**src/rtl/fetch_pkg.sv**
```systemverilog
// Shared fetch-stage types: BTB counter encodings, BTB entry layout, reset PC.
// Latency: n/a (types and helpers only).
// Backpressure: n/a.
package fetch_pkg;

  // Default configuration shared with the rest of the core.
  localparam int unsigned FETCH_WIDTH   = 32;
  localparam int unsigned BTB_DEPTH_DEF = 16;
  localparam int unsigned BTB_IDX       = $clog2(BTB_DEPTH_DEF);
  localparam int unsigned BTB_TAG_W     = FETCH_WIDTH - BTB_IDX - 2;
  localparam logic [31:0] PC_BASE_DEF   = 32'h0000_3000;

  // 2-bit saturating direction counter; bit 1 is the taken prediction.
  typedef enum logic [1:0] {
    CTR_SNT = 2'b00,
    CTR_WNT = 2'b01,
    CTR_WT  = 2'b10,
    CTR_ST  = 2'b11
  } ctr_t;

  localparam ctr_t CTR_RESET = CTR_SNT;
  localparam ctr_t CTR_ALLOC = CTR_WT;

  // BTB entry layout for the default configuration.
  typedef struct packed {
    logic                   valid;
    logic [BTB_TAG_W-1:0]   tag;
    logic [FETCH_WIDTH-1:0] target;
    ctr_t                   ctr;
  } btb_entry_t;

  // Saturating step of the direction counter toward the resolved outcome.
  function automatic ctr_t ctr_next(input ctr_t c, input logic taken);
    ctr_t n;
    n = c;
    case (c)
      CTR_SNT: n = taken ? CTR_WNT : CTR_SNT;
      CTR_WNT: n = taken ? CTR_WT  : CTR_SNT;
      CTR_WT:  n = taken ? CTR_ST  : CTR_WNT;
      CTR_ST:  n = taken ? CTR_ST  : CTR_WT;
      default: n = c;
    endcase
    return n;
  endfunction

endpackage

```
**src/rtl/fetch_pc_unit_btb.sv**
```systemverilog
// btb_dm: direct-mapped branch target buffer with 2-bit counters.
// Latency: lookup combinational; update written at posedge, visible next cycle.
// Backpressure: none; one lookup and one update accepted every cycle.
// Ports: clk/rst (sync, active-low) | lkp_addr_i (word address) -> lkp_hit_o,
//        lkp_taken_o (counter MSB), lkp_target_o | upd_vld_i, upd_addr_i,
//        upd_target_i, upd_taken_i.
module btb_dm
  import fetch_pkg::*;
#(
  parameter int unsigned WIDTH = 32,
  parameter int unsigned DEPTH = 16
) (
  input  logic             clk,
  input  logic             rst,
  input  logic [WIDTH-3:0] lkp_addr_i,
  output logic             lkp_hit_o,
  output logic             lkp_taken_o,
  output logic [WIDTH-1:0] lkp_target_o,
  input  logic             upd_vld_i,
  input  logic [WIDTH-3:0] upd_addr_i,
  input  logic [WIDTH-1:0] upd_target_i,
  input  logic             upd_taken_i
);

  localparam int unsigned IDX   = $clog2(DEPTH);
  localparam int unsigned TAG_W = WIDTH - 2 - IDX;

  logic [DEPTH-1:0]  valid_q;
  logic [TAG_W-1:0]  tag_q    [DEPTH];
  logic [WIDTH-1:0]  target_q [DEPTH];
  ctr_t              ctr_q    [DEPTH];

  logic [IDX-1:0]    lkp_idx, upd_idx;
  logic [TAG_W-1:0]  lkp_tag, upd_tag;
  logic              upd_hit;

  assign lkp_idx = lkp_addr_i[IDX-1:0];
  assign lkp_tag = lkp_addr_i[WIDTH-3:IDX];
  assign upd_idx = upd_addr_i[IDX-1:0];
  assign upd_tag = upd_addr_i[WIDTH-3:IDX];

  assign lkp_hit_o    = valid_q[lkp_idx] && (tag_q[lkp_idx] == lkp_tag);
  assign lkp_taken_o  = ctr_q[lkp_idx][1];
  assign lkp_target_o = target_q[lkp_idx];

  assign upd_hit = valid_q[upd_idx] && (tag_q[upd_idx] == upd_tag);

  // Tags/targets are not reset: they are meaningless while valid is clear.
  // Reset still blocks the update so an in-flight training cannot survive it.
  always_ff @(posedge clk) begin
    if (!rst) begin
      valid_q <= '0;
      for (int unsigned i = 0; i < DEPTH; i++) begin
        ctr_q[i] <= CTR_RESET;
      end
    end else if (upd_vld_i) begin
      if (upd_hit) begin
        ctr_q[upd_idx] <= ctr_next(ctr_q[upd_idx], upd_taken_i);
        if (upd_taken_i) begin
          target_q[upd_idx] <= upd_target_i;
        end
      end else if (upd_taken_i) begin
        // Miss + taken: allocate over whatever aliased there.
        valid_q[upd_idx]  <= 1'b1;
        tag_q[upd_idx]    <= upd_tag;
        target_q[upd_idx] <= upd_target_i;
        ctr_q[upd_idx]    <= CTR_ALLOC;
      end
    end
  end

endmodule

```
**src/rtl/fetch_pc_unit.sv**
```systemverilog
// fetch_pc_unit: IF-stage PC register and next-PC selection with BTB prediction.
// Latency: redirect/stall visible on pc one cycle after sampling; prediction combinational.
// Backpressure: stall_f holds pc; exception/EX redirects override stall.
// Ports: clk, rst (sync, active-low) | stall_f | exc_valid/exc_target |
//        redir_valid/redir_target | upd_valid/upd_pc/upd_target/upd_taken |
//        pc, pred_taken, pred_target.
module fetch_pc_unit
  import fetch_pkg::*;
#(
  parameter int unsigned      WIDTH     = 32,
  parameter logic [WIDTH-1:0] PC_BASE   = WIDTH'(PC_BASE_DEF),
  parameter int unsigned      BTB_DEPTH = 16
) (
  input  logic             clk,
  input  logic             rst,
  input  logic             stall_f,
  input  logic             exc_valid,
  input  logic [WIDTH-1:0] exc_target,
  input  logic             redir_valid,
  input  logic [WIDTH-1:0] redir_target,
  input  logic             upd_valid,
  input  logic [WIDTH-1:0] upd_pc,
  input  logic [WIDTH-1:0] upd_target,
  input  logic             upd_taken,
  output logic [WIDTH-1:0] pc,
  output logic             pred_taken,
  output logic [WIDTH-1:0] pred_target
);

  logic [WIDTH-1:0] pc_q, pc_d, pc_sel, pc_seq;
  logic             btb_hit, btb_taken;
  logic [WIDTH-1:0] btb_target;
  logic             upd_pc_unused;

  // Branch PCs are word aligned; the low bits carry no index/tag information.
  assign upd_pc_unused = ^upd_pc[1:0];

  btb_dm #(
    .WIDTH (WIDTH),
    .DEPTH (BTB_DEPTH)
  ) u_btb (
    .clk          (clk),
    .rst          (rst),
    .lkp_addr_i   (pc_q[WIDTH-1:2]),
    .lkp_hit_o    (btb_hit),
    .lkp_taken_o  (btb_taken),
    .lkp_target_o (btb_target),
    .upd_vld_i    (upd_valid),
    .upd_addr_i   (upd_pc[WIDTH-1:2]),
    .upd_target_i (upd_target),
    .upd_taken_i  (upd_taken)
  );

  // Wraps naturally modulo 2^WIDTH.
  assign pc_seq = pc_q + WIDTH'(4);

  assign pred_taken  = btb_hit && btb_taken;
  assign pred_target = pred_taken ? btb_target : pc_seq;
  assign pc          = pc_q;

  always_comb begin
    pc_sel = pc_seq;
    if (exc_valid) begin
      pc_sel = exc_target;
    end else if (redir_valid) begin
      pc_sel = redir_target;
    end else if (stall_f) begin
      pc_sel = pc_q;
    end else if (pred_taken) begin
      pc_sel = btb_target;
    end
    // Fetch is word aligned regardless of where the target came from.
    pc_d = {pc_sel[WIDTH-1:2], 2'b00};
  end

  always_ff @(posedge clk) begin
    if (!rst) begin
      pc_q <= {PC_BASE[WIDTH-1:2], 2'b00};
    end else begin
      pc_q <= pc_d;
    end
  end

endmodule

```
**config.mk**
```make
export PLATFORM = asap7
export DESIGN_NAME = fetch_pc_unit
export DESIGN_NICKNAME = d
export VERILOG_FILES = /design/src/rtl/fetch_pkg.sv /design/src/rtl/fetch_pc_unit_btb.sv /design/src/rtl/fetch_pc_unit.sv
export SDC_FILE = /design/constraint.sdc
export NUM_CORES = 1
export LEC_CHECK = 0
export BUFFER_PORTS_ARGS = -buffer_cell BUFx2_ASAP7_75t_R
export CORE_AREA = 1 1 32.4 63.8
export CORNER = TC
export CTS_CLUSTER_DIAMETER = 50
export DETAILED_ROUTE_END_ITERATION = 8
export DIE_AREA = 0 0 33.4 64.8
export GPL_TIMING_DRIVEN = 0
export PLACE_DENSITY = 0.65
export SETUP_SLACK_MARGIN = 5.0
export SLEW_MARGIN = 10
export SYNTH_ARGS = -nofsm -noshare
export SYNTH_HDL_FRONTEND = slang
export SYNTH_SLANG_ARGS = --single-unit
```
**constraint.sdc**
```tcl
# times in ps, capacitances in fF
create_clock -name clk -period 1139 [get_ports clk]
set_input_delay 227.8 -clock clk [delete_from_list [all_inputs] [get_ports clk]]
set_output_delay 227.8 -clock clk [all_outputs]
set_load 5 [all_outputs]
```
==> metrics.cfg, run 1 <==
[critical_path]
worst_path_most_repeated_cell=BUFx2
worst_path_largest_cell_delay_ps=72
end_kind=output pin
worstReg2RegEnd=pc[4]$_SDFFE_PN0P_
startpoint_type=register
reg2reg_slack_ps=341
critPathSlowestCell=DFFHQNx1
cp_cell_sequence=BUFx2 > NOR2x1 > BUFx2 > BUFx2 > AOI22x1 > OA211x2 > NOR2x1 > OR3x1 > OR4x1 > NOR2x1 > NAND2x2 > INVx2 > BUFx2 > BUFx2 > OA21x2 > AO21x1 > BUFx2
worstPathArrival_ps=907
rr_worst_depth=16
critPathRequiredTime_ps=911
path_max_fanout=10
crit_type=reg -> out

[grt]
grt_pass1_vias=58309
gr-total-overflow=0
grt_max_degree=30
grt_first_pass_wirelength_um=45750
grt_use_m3_pct=41.20
grt_busiest_layer=M3
grt_use_m2_pct=30.45
globalRoutem4Util_pct=6.070
track_usage_pct=18.98

[sta]
timing.fmax_ghz=0.8812
setup_viol=0
fin_crit_sh_pct=99.63
finalSetupTns_ps=0
rsz0062_at_grt=false
fin_crit_ps=1135
tightest_slew_ps=119.1
skew_ps=19.32
hold_viol_final=0
slew_headroom_pct=62.78
finalMaxSlewViolations=0

[yosys]
syn_avg_cell_area_um2=0.1191
yosysTopAreaCell=DFFHQNx1
synth.distinct_cells=41
syn_area_um2=799.4
synth_top_cell_area_share_pct=36.84
synth_ff_type=DFFHQNx1
yosysSeqAreaShare_pct=36.84
yosys-top-cells-area=DFFHQNx1 (37%), NAND2x1 (11%), AO21x1 (8.3%), OA211x2 (8.3%), OA21x2 (6.3%)
synthCells=6713
synth-seq-cells=1010
async_flop_share_pct=0
synth_warnings=1

[placement]
hpwl_um=27820
dp.cells=7463
gp_congestion=0.8031
post_dp_cell_area_um2=828.6
io_buffer_count=168

[detailed_routing]
wirelength_um=35830
m2Wirelength_um=8669
routedWlPerCell_um=4.743
remaining_drc_errors=0
dr_total_vias=69331
vias_per_cell=9.177
ant_nets=0
m3WireLength_um=17840
drt_iter0_markers=1665
dr_wl_m4_um=4507
detail_route.first_pass.iterations=7

[power]
power.switching_uw=949.2
power_density_nw_per_um2=3708
p_leak_nw=770.7
combinationalPowerShare_pct=25.5
power_frac_seq_pct=45.1
clockPowerShare_pct=29.3
swShare_pct=29.82
intPower_mw=2.233
max-vdd-ir-drop_mv=2.451

[clocking]
insertion_delay_ps=106
cts_root_buf=BUFx16f
clkTransAtPathRegs_ps=21
cts_buffer_depth=3
cts_buffers=50
cts_setup_buffers=0
cts_tree=built
cts-hold-fix-buffers=0
htreeDepth=2
numClockSinks=1010

[die]
dieArea_um2=2164
ios=200
start_util_pct=40.67
fp.dieW_um=33.40
core_um2=1965
die_h_um=64.80
fp-row-count=232

[hold_path]
min_path_cells=1
whs_endpoint=u_btb.valid_q[11]$_SDFFE_PN0P_
hold_path.class=reg -> reg
min-delay-start=u_btb.valid_q[11]$_SDFFE_PN0P_

[cells_and_area]
fillCellCount=10027
drive_gt1_share_pct=34.82
stdcell_count=7555
layout.nets=7069
stdcell_area_um2=858.3
antennaDiodeCount=0
syn2layout_area_growth_pct=7.372

[outcome]
outcome=completed

[run]
drv_cap=0

-- synth_stat cells (all sizes together) (10+ instances only) --
library cell  number
AND2             369
AND3             146
AND4              25
AO21             760
AO22              27
AO221             20
AO32              34
AOI21             16
AOI211            25
AOI22             27
BUF              606
DFFHQN          1010
INV              615
NAND2           1023
NOR2             402
NOR3              15
OA21             494
OA211            570
OA33              10
OAI21             68
OR2               69
OR3              261
OR4               41
OR5               13
XNOR2             27
-- routing by layer --
| metal | vias to the layer above | share of wire [%] |
|---|---|---|
| M6 | 20 | 0.21 |
| M7 | - | 0.52 |
| M3 | 6862 | 50 |
| M2 | 37676 | 24 |
| M5 | 68 | 13 |
| M1 | 22913 | - |
| M4 | 1792 | 13 |
-- critical path, delay by kind of cell, from the launching register on --
family | cells | cell delay [ps]
AOI/OAI and AO/OA | 4 | 160
buffers and inverters | 7 | 347
DFF | 1 | 72
and+or+nand+nor | 6 | 196
-- worst max-delay path by stage --
stage	start	end	depth (start not counted)
floorplan	register	pred_target[18]	17
global placement	register	pred_target[2]	16
detailed placement	register	pred_target[2]	16
CTS	register	pred_target[2]	16
global route	register	pred_target[2]	17
finish	register	pred_target[26]	17
-- area by class of cell --
type                            count  area, um^2  share of cell area (%)
Clock buffer                       74       26.27                   3.061
Timing Repair Buffer              168       12.25                   1.427
Inverter                          615       26.91                   3.136
Sequential cell                  1010       294.5                   34.31
Buffer                            606       44.37                   5.169
Tap cell                          581       16.94                   1.974
Clock inverter                     18       3.368                  0.3924
Multi-Input combinational cell   4481       433.6                   50.52
Tie cell                            2     0.08748                 0.01019
-- state kept, by name (all words and copies together), names as in the netlist, named ones only --
signal	flops
pc	30
u_btb.ctr_q	32
u_btb.tag_q	416
u_btb.target_q	512
u_btb.valid_q	16
-- power by group through the flow --
stage	combinational (mW)	sequential [mW]	clock (mW)
CTS	0.791	1.44	0.920
finish	0.813	1.44	0.933
detailed placement	0.787	1.47	0
floorplan	0.640	1.45	0
global placement	0.781	1.47	0
global route	0.825	1.44	0.947
-- metrics by stage --
stage / setup slack, ps / util (%) / total power [mW] / hold WS, ps
floorplan: 350.5 / - / 2.091 / 50.75
global placement: 133.2 / 42.16 / 2.252 / 51.72
finish: 4.228 / 43.67 / 3.183 / 52.36
CTS: 19.65 / 43.67 / 3.148 / 52.31
global route: 20.10 / 43.67 / 3.214 / 54.55
detailed placement: 135.0 / 42.16 / 2.259 / 52.27
-- cells in the final DEF (no fill, tap or decap), types with 13 or more instances in the layout --
master | synthesis | routed
NAND2x1 | 1023 | 1022
DFFHQNx1 | 1010 | 1010
BUFx2 | 595 | 771
AO21x1 | 760 | 760
INVx1 | 614 | 614
OA211x2 | 570 | 570
OA21x2 | 494 | 494
NOR2x1 | 402 | 402
AND2x2 | 369 | 369
OR3x1 | 261 | 261
AND3x1 | 146 | 146
OR2x2 | 69 | 69
OAI21x1 | 68 | 68
BUFx24 | 0 | 51
OR4x1 | 41 | 41
AO32x1 | 34 | 34
AOI22x1 | 27 | 27
AO22x1 | 27 | 27
XNOR2x2 | 26 | 26
AND4x1 | 25 | 25
AOI211x1 | 25 | 25
AO221x1 | 20 | 20
AOI21x1 | 16 | 16
NOR3x1 | 15 | 15
OR5x1 | 13 | 13
-- cells by family (layout without fill, tap and decap cells) --
kind of cell	after synthesis	count (layout)	share of synthesized area (%)
buffers and inverters	1221	1481	8.917
other	1	2	0.005472
XOR/XNOR	31	31	0.6238
AND/OR/NAND/NOR	2368	2368	26.24
flip-flops	1010	1010	36.84
AO/OA/AOI/OAI	2080	2080	27.34
adder cells (fa/ha/maj)	2	2	0.03283
-- timing repair --
item                                   CTS  global route
endpoints found under the hold margin    0             0
resized for setup                        0             1
setup endpoints to repair                0             9
Note: power is estimated with default switching activity, not from simulation.
==> run 2: changes to the inputs <==
- CTS_BUF_LIST: not set -> BUFx16f_ASAP7_75t_R
==> metrics.cfg, run 2 (synthesis results as in run 1) <==
[outcome]
outcome=completed

[die]
ios=200  ; unchanged
die_h_um=64.80  ; unchanged
dieArea_um2=2164  ; unchanged
start_util_pct=40.67  ; unchanged
fp.dieW_um=33.40  ; unchanged
fp-row-count=232  ; unchanged
core_um2=1965  ; unchanged

[sta]
finalSetupTns_ps=0  ; unchanged
finalMaxSlewViolations=0  ; unchanged
skew_ps=15.40  ; -3.928 ps
fin_crit_sh_pct=98.49  ; -1.1 points
slew_headroom_pct=63.04  ; +0.25 points
hold_viol_final=0  ; unchanged
timing.fmax_ghz=0.8914  ; +1.2%
tightest_slew_ps=118.3  ; -0.8104 ps
rsz0062_at_grt=false
fin_crit_ps=1122  ; -12.99 ps
setup_viol=0  ; unchanged

[grt]
grt_pass1_vias=58326  ; +0.029%
grt_busiest_layer=M3
grt_max_degree=27  ; -10%
track_usage_pct=18.97  ; about the same
globalRoutem4Util_pct=5.916  ; -0.15 points
grt_use_m2_pct=30.54  ; +0.090 points
gr-total-overflow=0  ; unchanged
grt_use_m3_pct=41.12  ; -0.078 points
grt_first_pass_wirelength_um=45740  ; about the same

[critical_path]
worstPathArrival_ps=894  ; -13 ps
crit_type=reg -> out
path_max_fanout=10  ; unchanged
end_kind=output pin
critPathRequiredTime_ps=911  ; about the same
startpoint_type=register

[detailed_routing]
detail_route.first_pass.iterations=6  ; -1
remaining_drc_errors=0  ; unchanged
vias_per_cell=9.178  ; about the same
ant_nets=0  ; unchanged
dr_total_vias=69337  ; +0.0087%
wirelength_um=35800  ; -0.11%
drt_iter0_markers=1603  ; -3.7%
routedWlPerCell_um=4.738  ; -0.11%

[cells_and_area]
layout_common_cells=NAND2x1 (1023), DFFHQNx1 (1010), BUFx2 (762), AO21x1 (760), INVx1 (623)
fillCellCount=10084  ; +0.57%
final_common_cell=NAND2x1
drive_gt1_share_pct=34.67  ; -0.14 points
seq_area_um2=294.5  ; unchanged
largest_register_ffs=512  ; unchanged
multi_input_area_um2=433.5  ; about the same
layout.nets=7069  ; unchanged
top_regs=u_btb.target_q x512, u_btb.tag_q x416, u_btb.ctr_q x32
stdcell_count=7555  ; unchanged
antennaDiodeCount=0  ; unchanged
largest-register=u_btb.target_q
syn2layout_area_growth_pct=6.307

[placement]
io_buffer_count=168  ; unchanged
gp_congestion=0.8031  ; unchanged
hpwl_um=27820  ; unchanged
dp.cells=7463  ; unchanged

[clocking]
numClockSinks=1010  ; unchanged
cts_root_buf=BUFx16f
insertion_delay_ps=98  ; -9 ps
cts_tree=built
clkTransAtPathRegs_ps=19  ; -2 ps
htreeDepth=2  ; unchanged
cts_buffer_depth=3  ; unchanged
cts-hold-fix-buffers=0  ; unchanged
cts_buffers=50  ; unchanged

[power]
max-vdd-ir-drop_mv=1.805  ; -26%
power_density_nw_per_um2=3544  ; -4.4%
p_leak_nw=758.3  ; -1.6%

[hold_path]
hold_path.class=reg -> reg

[run]
drv_cap=0  ; unchanged

## run 2: layout make-up
type                            instances  share of cell area [%]
Multi-Input combinational cell       4481                   51.02
Tie cell                                2                 0.01029
Tap cell                              581                   1.994
Clock inverter                         33                  0.2642
Timing Repair Buffer                  168                   1.441
Clock buffer                           59                   2.227
Sequential cell                      1010                   34.66
Buffer                                606                   5.223
Inverter                              615                   3.167
## run 2: metal layers
| metal | part of all wire (%) | up-vias | routed length [um] |
|---|---|---|---|
| M7 | 0.42 | - | 150 |
| M6 | 0.15 | 14 | 54 |
| M5 | 13 | 65 | 4622 |
| M4 | 13 | 1745 | 4531 |
| M3 | 50 | 6934 | 17790 |
| M2 | 24 | 37666 | 8643 |
| M1 | - | 22913 | - |
## run 2: path summary, 6_finish.rpt
check | start | to | slack, ps | cells past startpoint
hold / removal | u_btb.valid_q[11]$_SDFFE_PN0P_ | u_btb.valid_q[11]$_SDFFE_PN0P_ | 53 | 1
setup / recovery | register | pred_target[2] | 17 | 17
hold reg to reg | u_btb.valid_q[11]$_SDFFE_PN0P_ | u_btb.valid_q[11]$_SDFFE_PN0P_ | 53 | 1
setup reg to reg | register | pc[4]$_SDFFE_PN0P_ | 343 | 16
## run 2: worst max-delay path, cell delays in order (launching register included)
cell and delay, ps:
DFFHQNx1 71, BUFx2 52, NOR2x1 37, BUFx2 55
BUFx2 63, AOI22x1 55, OA211x2 46, NOR2x1 11
OR3x1 33, OR4x1 50, NOR2x1 29, NAND2x1 43
INVx2 45, BUFx3 47, BUFx2 45, OA21x2 28
AO21x1 26, BUFx2 35
## run 2: timing repair
item,in CTS,in global routing
setup buffers,0,0
resized for setup,0,1
endpoints found under the setup margin,0,7
endpoints found under the hold margin,0,0
## run 2: stage by stage
step	worst slack, ps	cell area [um^2]	utilization [%]	power (mW)	hold WS, ps
after floorplan	350.5	799.4	-	2.091	50.75
after global placement	133.2	828.6	42.16	2.252	51.72
after detailed placement	135.0	828.6	42.16	2.259	52.27
after CTS	21.06	849.8	43.24	2.977	52.21
after global routing	16.35	849.8	43.24	3.044	54.44
final	17.21	849.8	43.24	3.011	52.59
## run 2: power breakdown
part           leakage (nW)  switching [mW]  internal [mW]
combinational           501           0.405          0.407
clock                  32.4           0.396          0.366
sequential              225           0.137           1.30
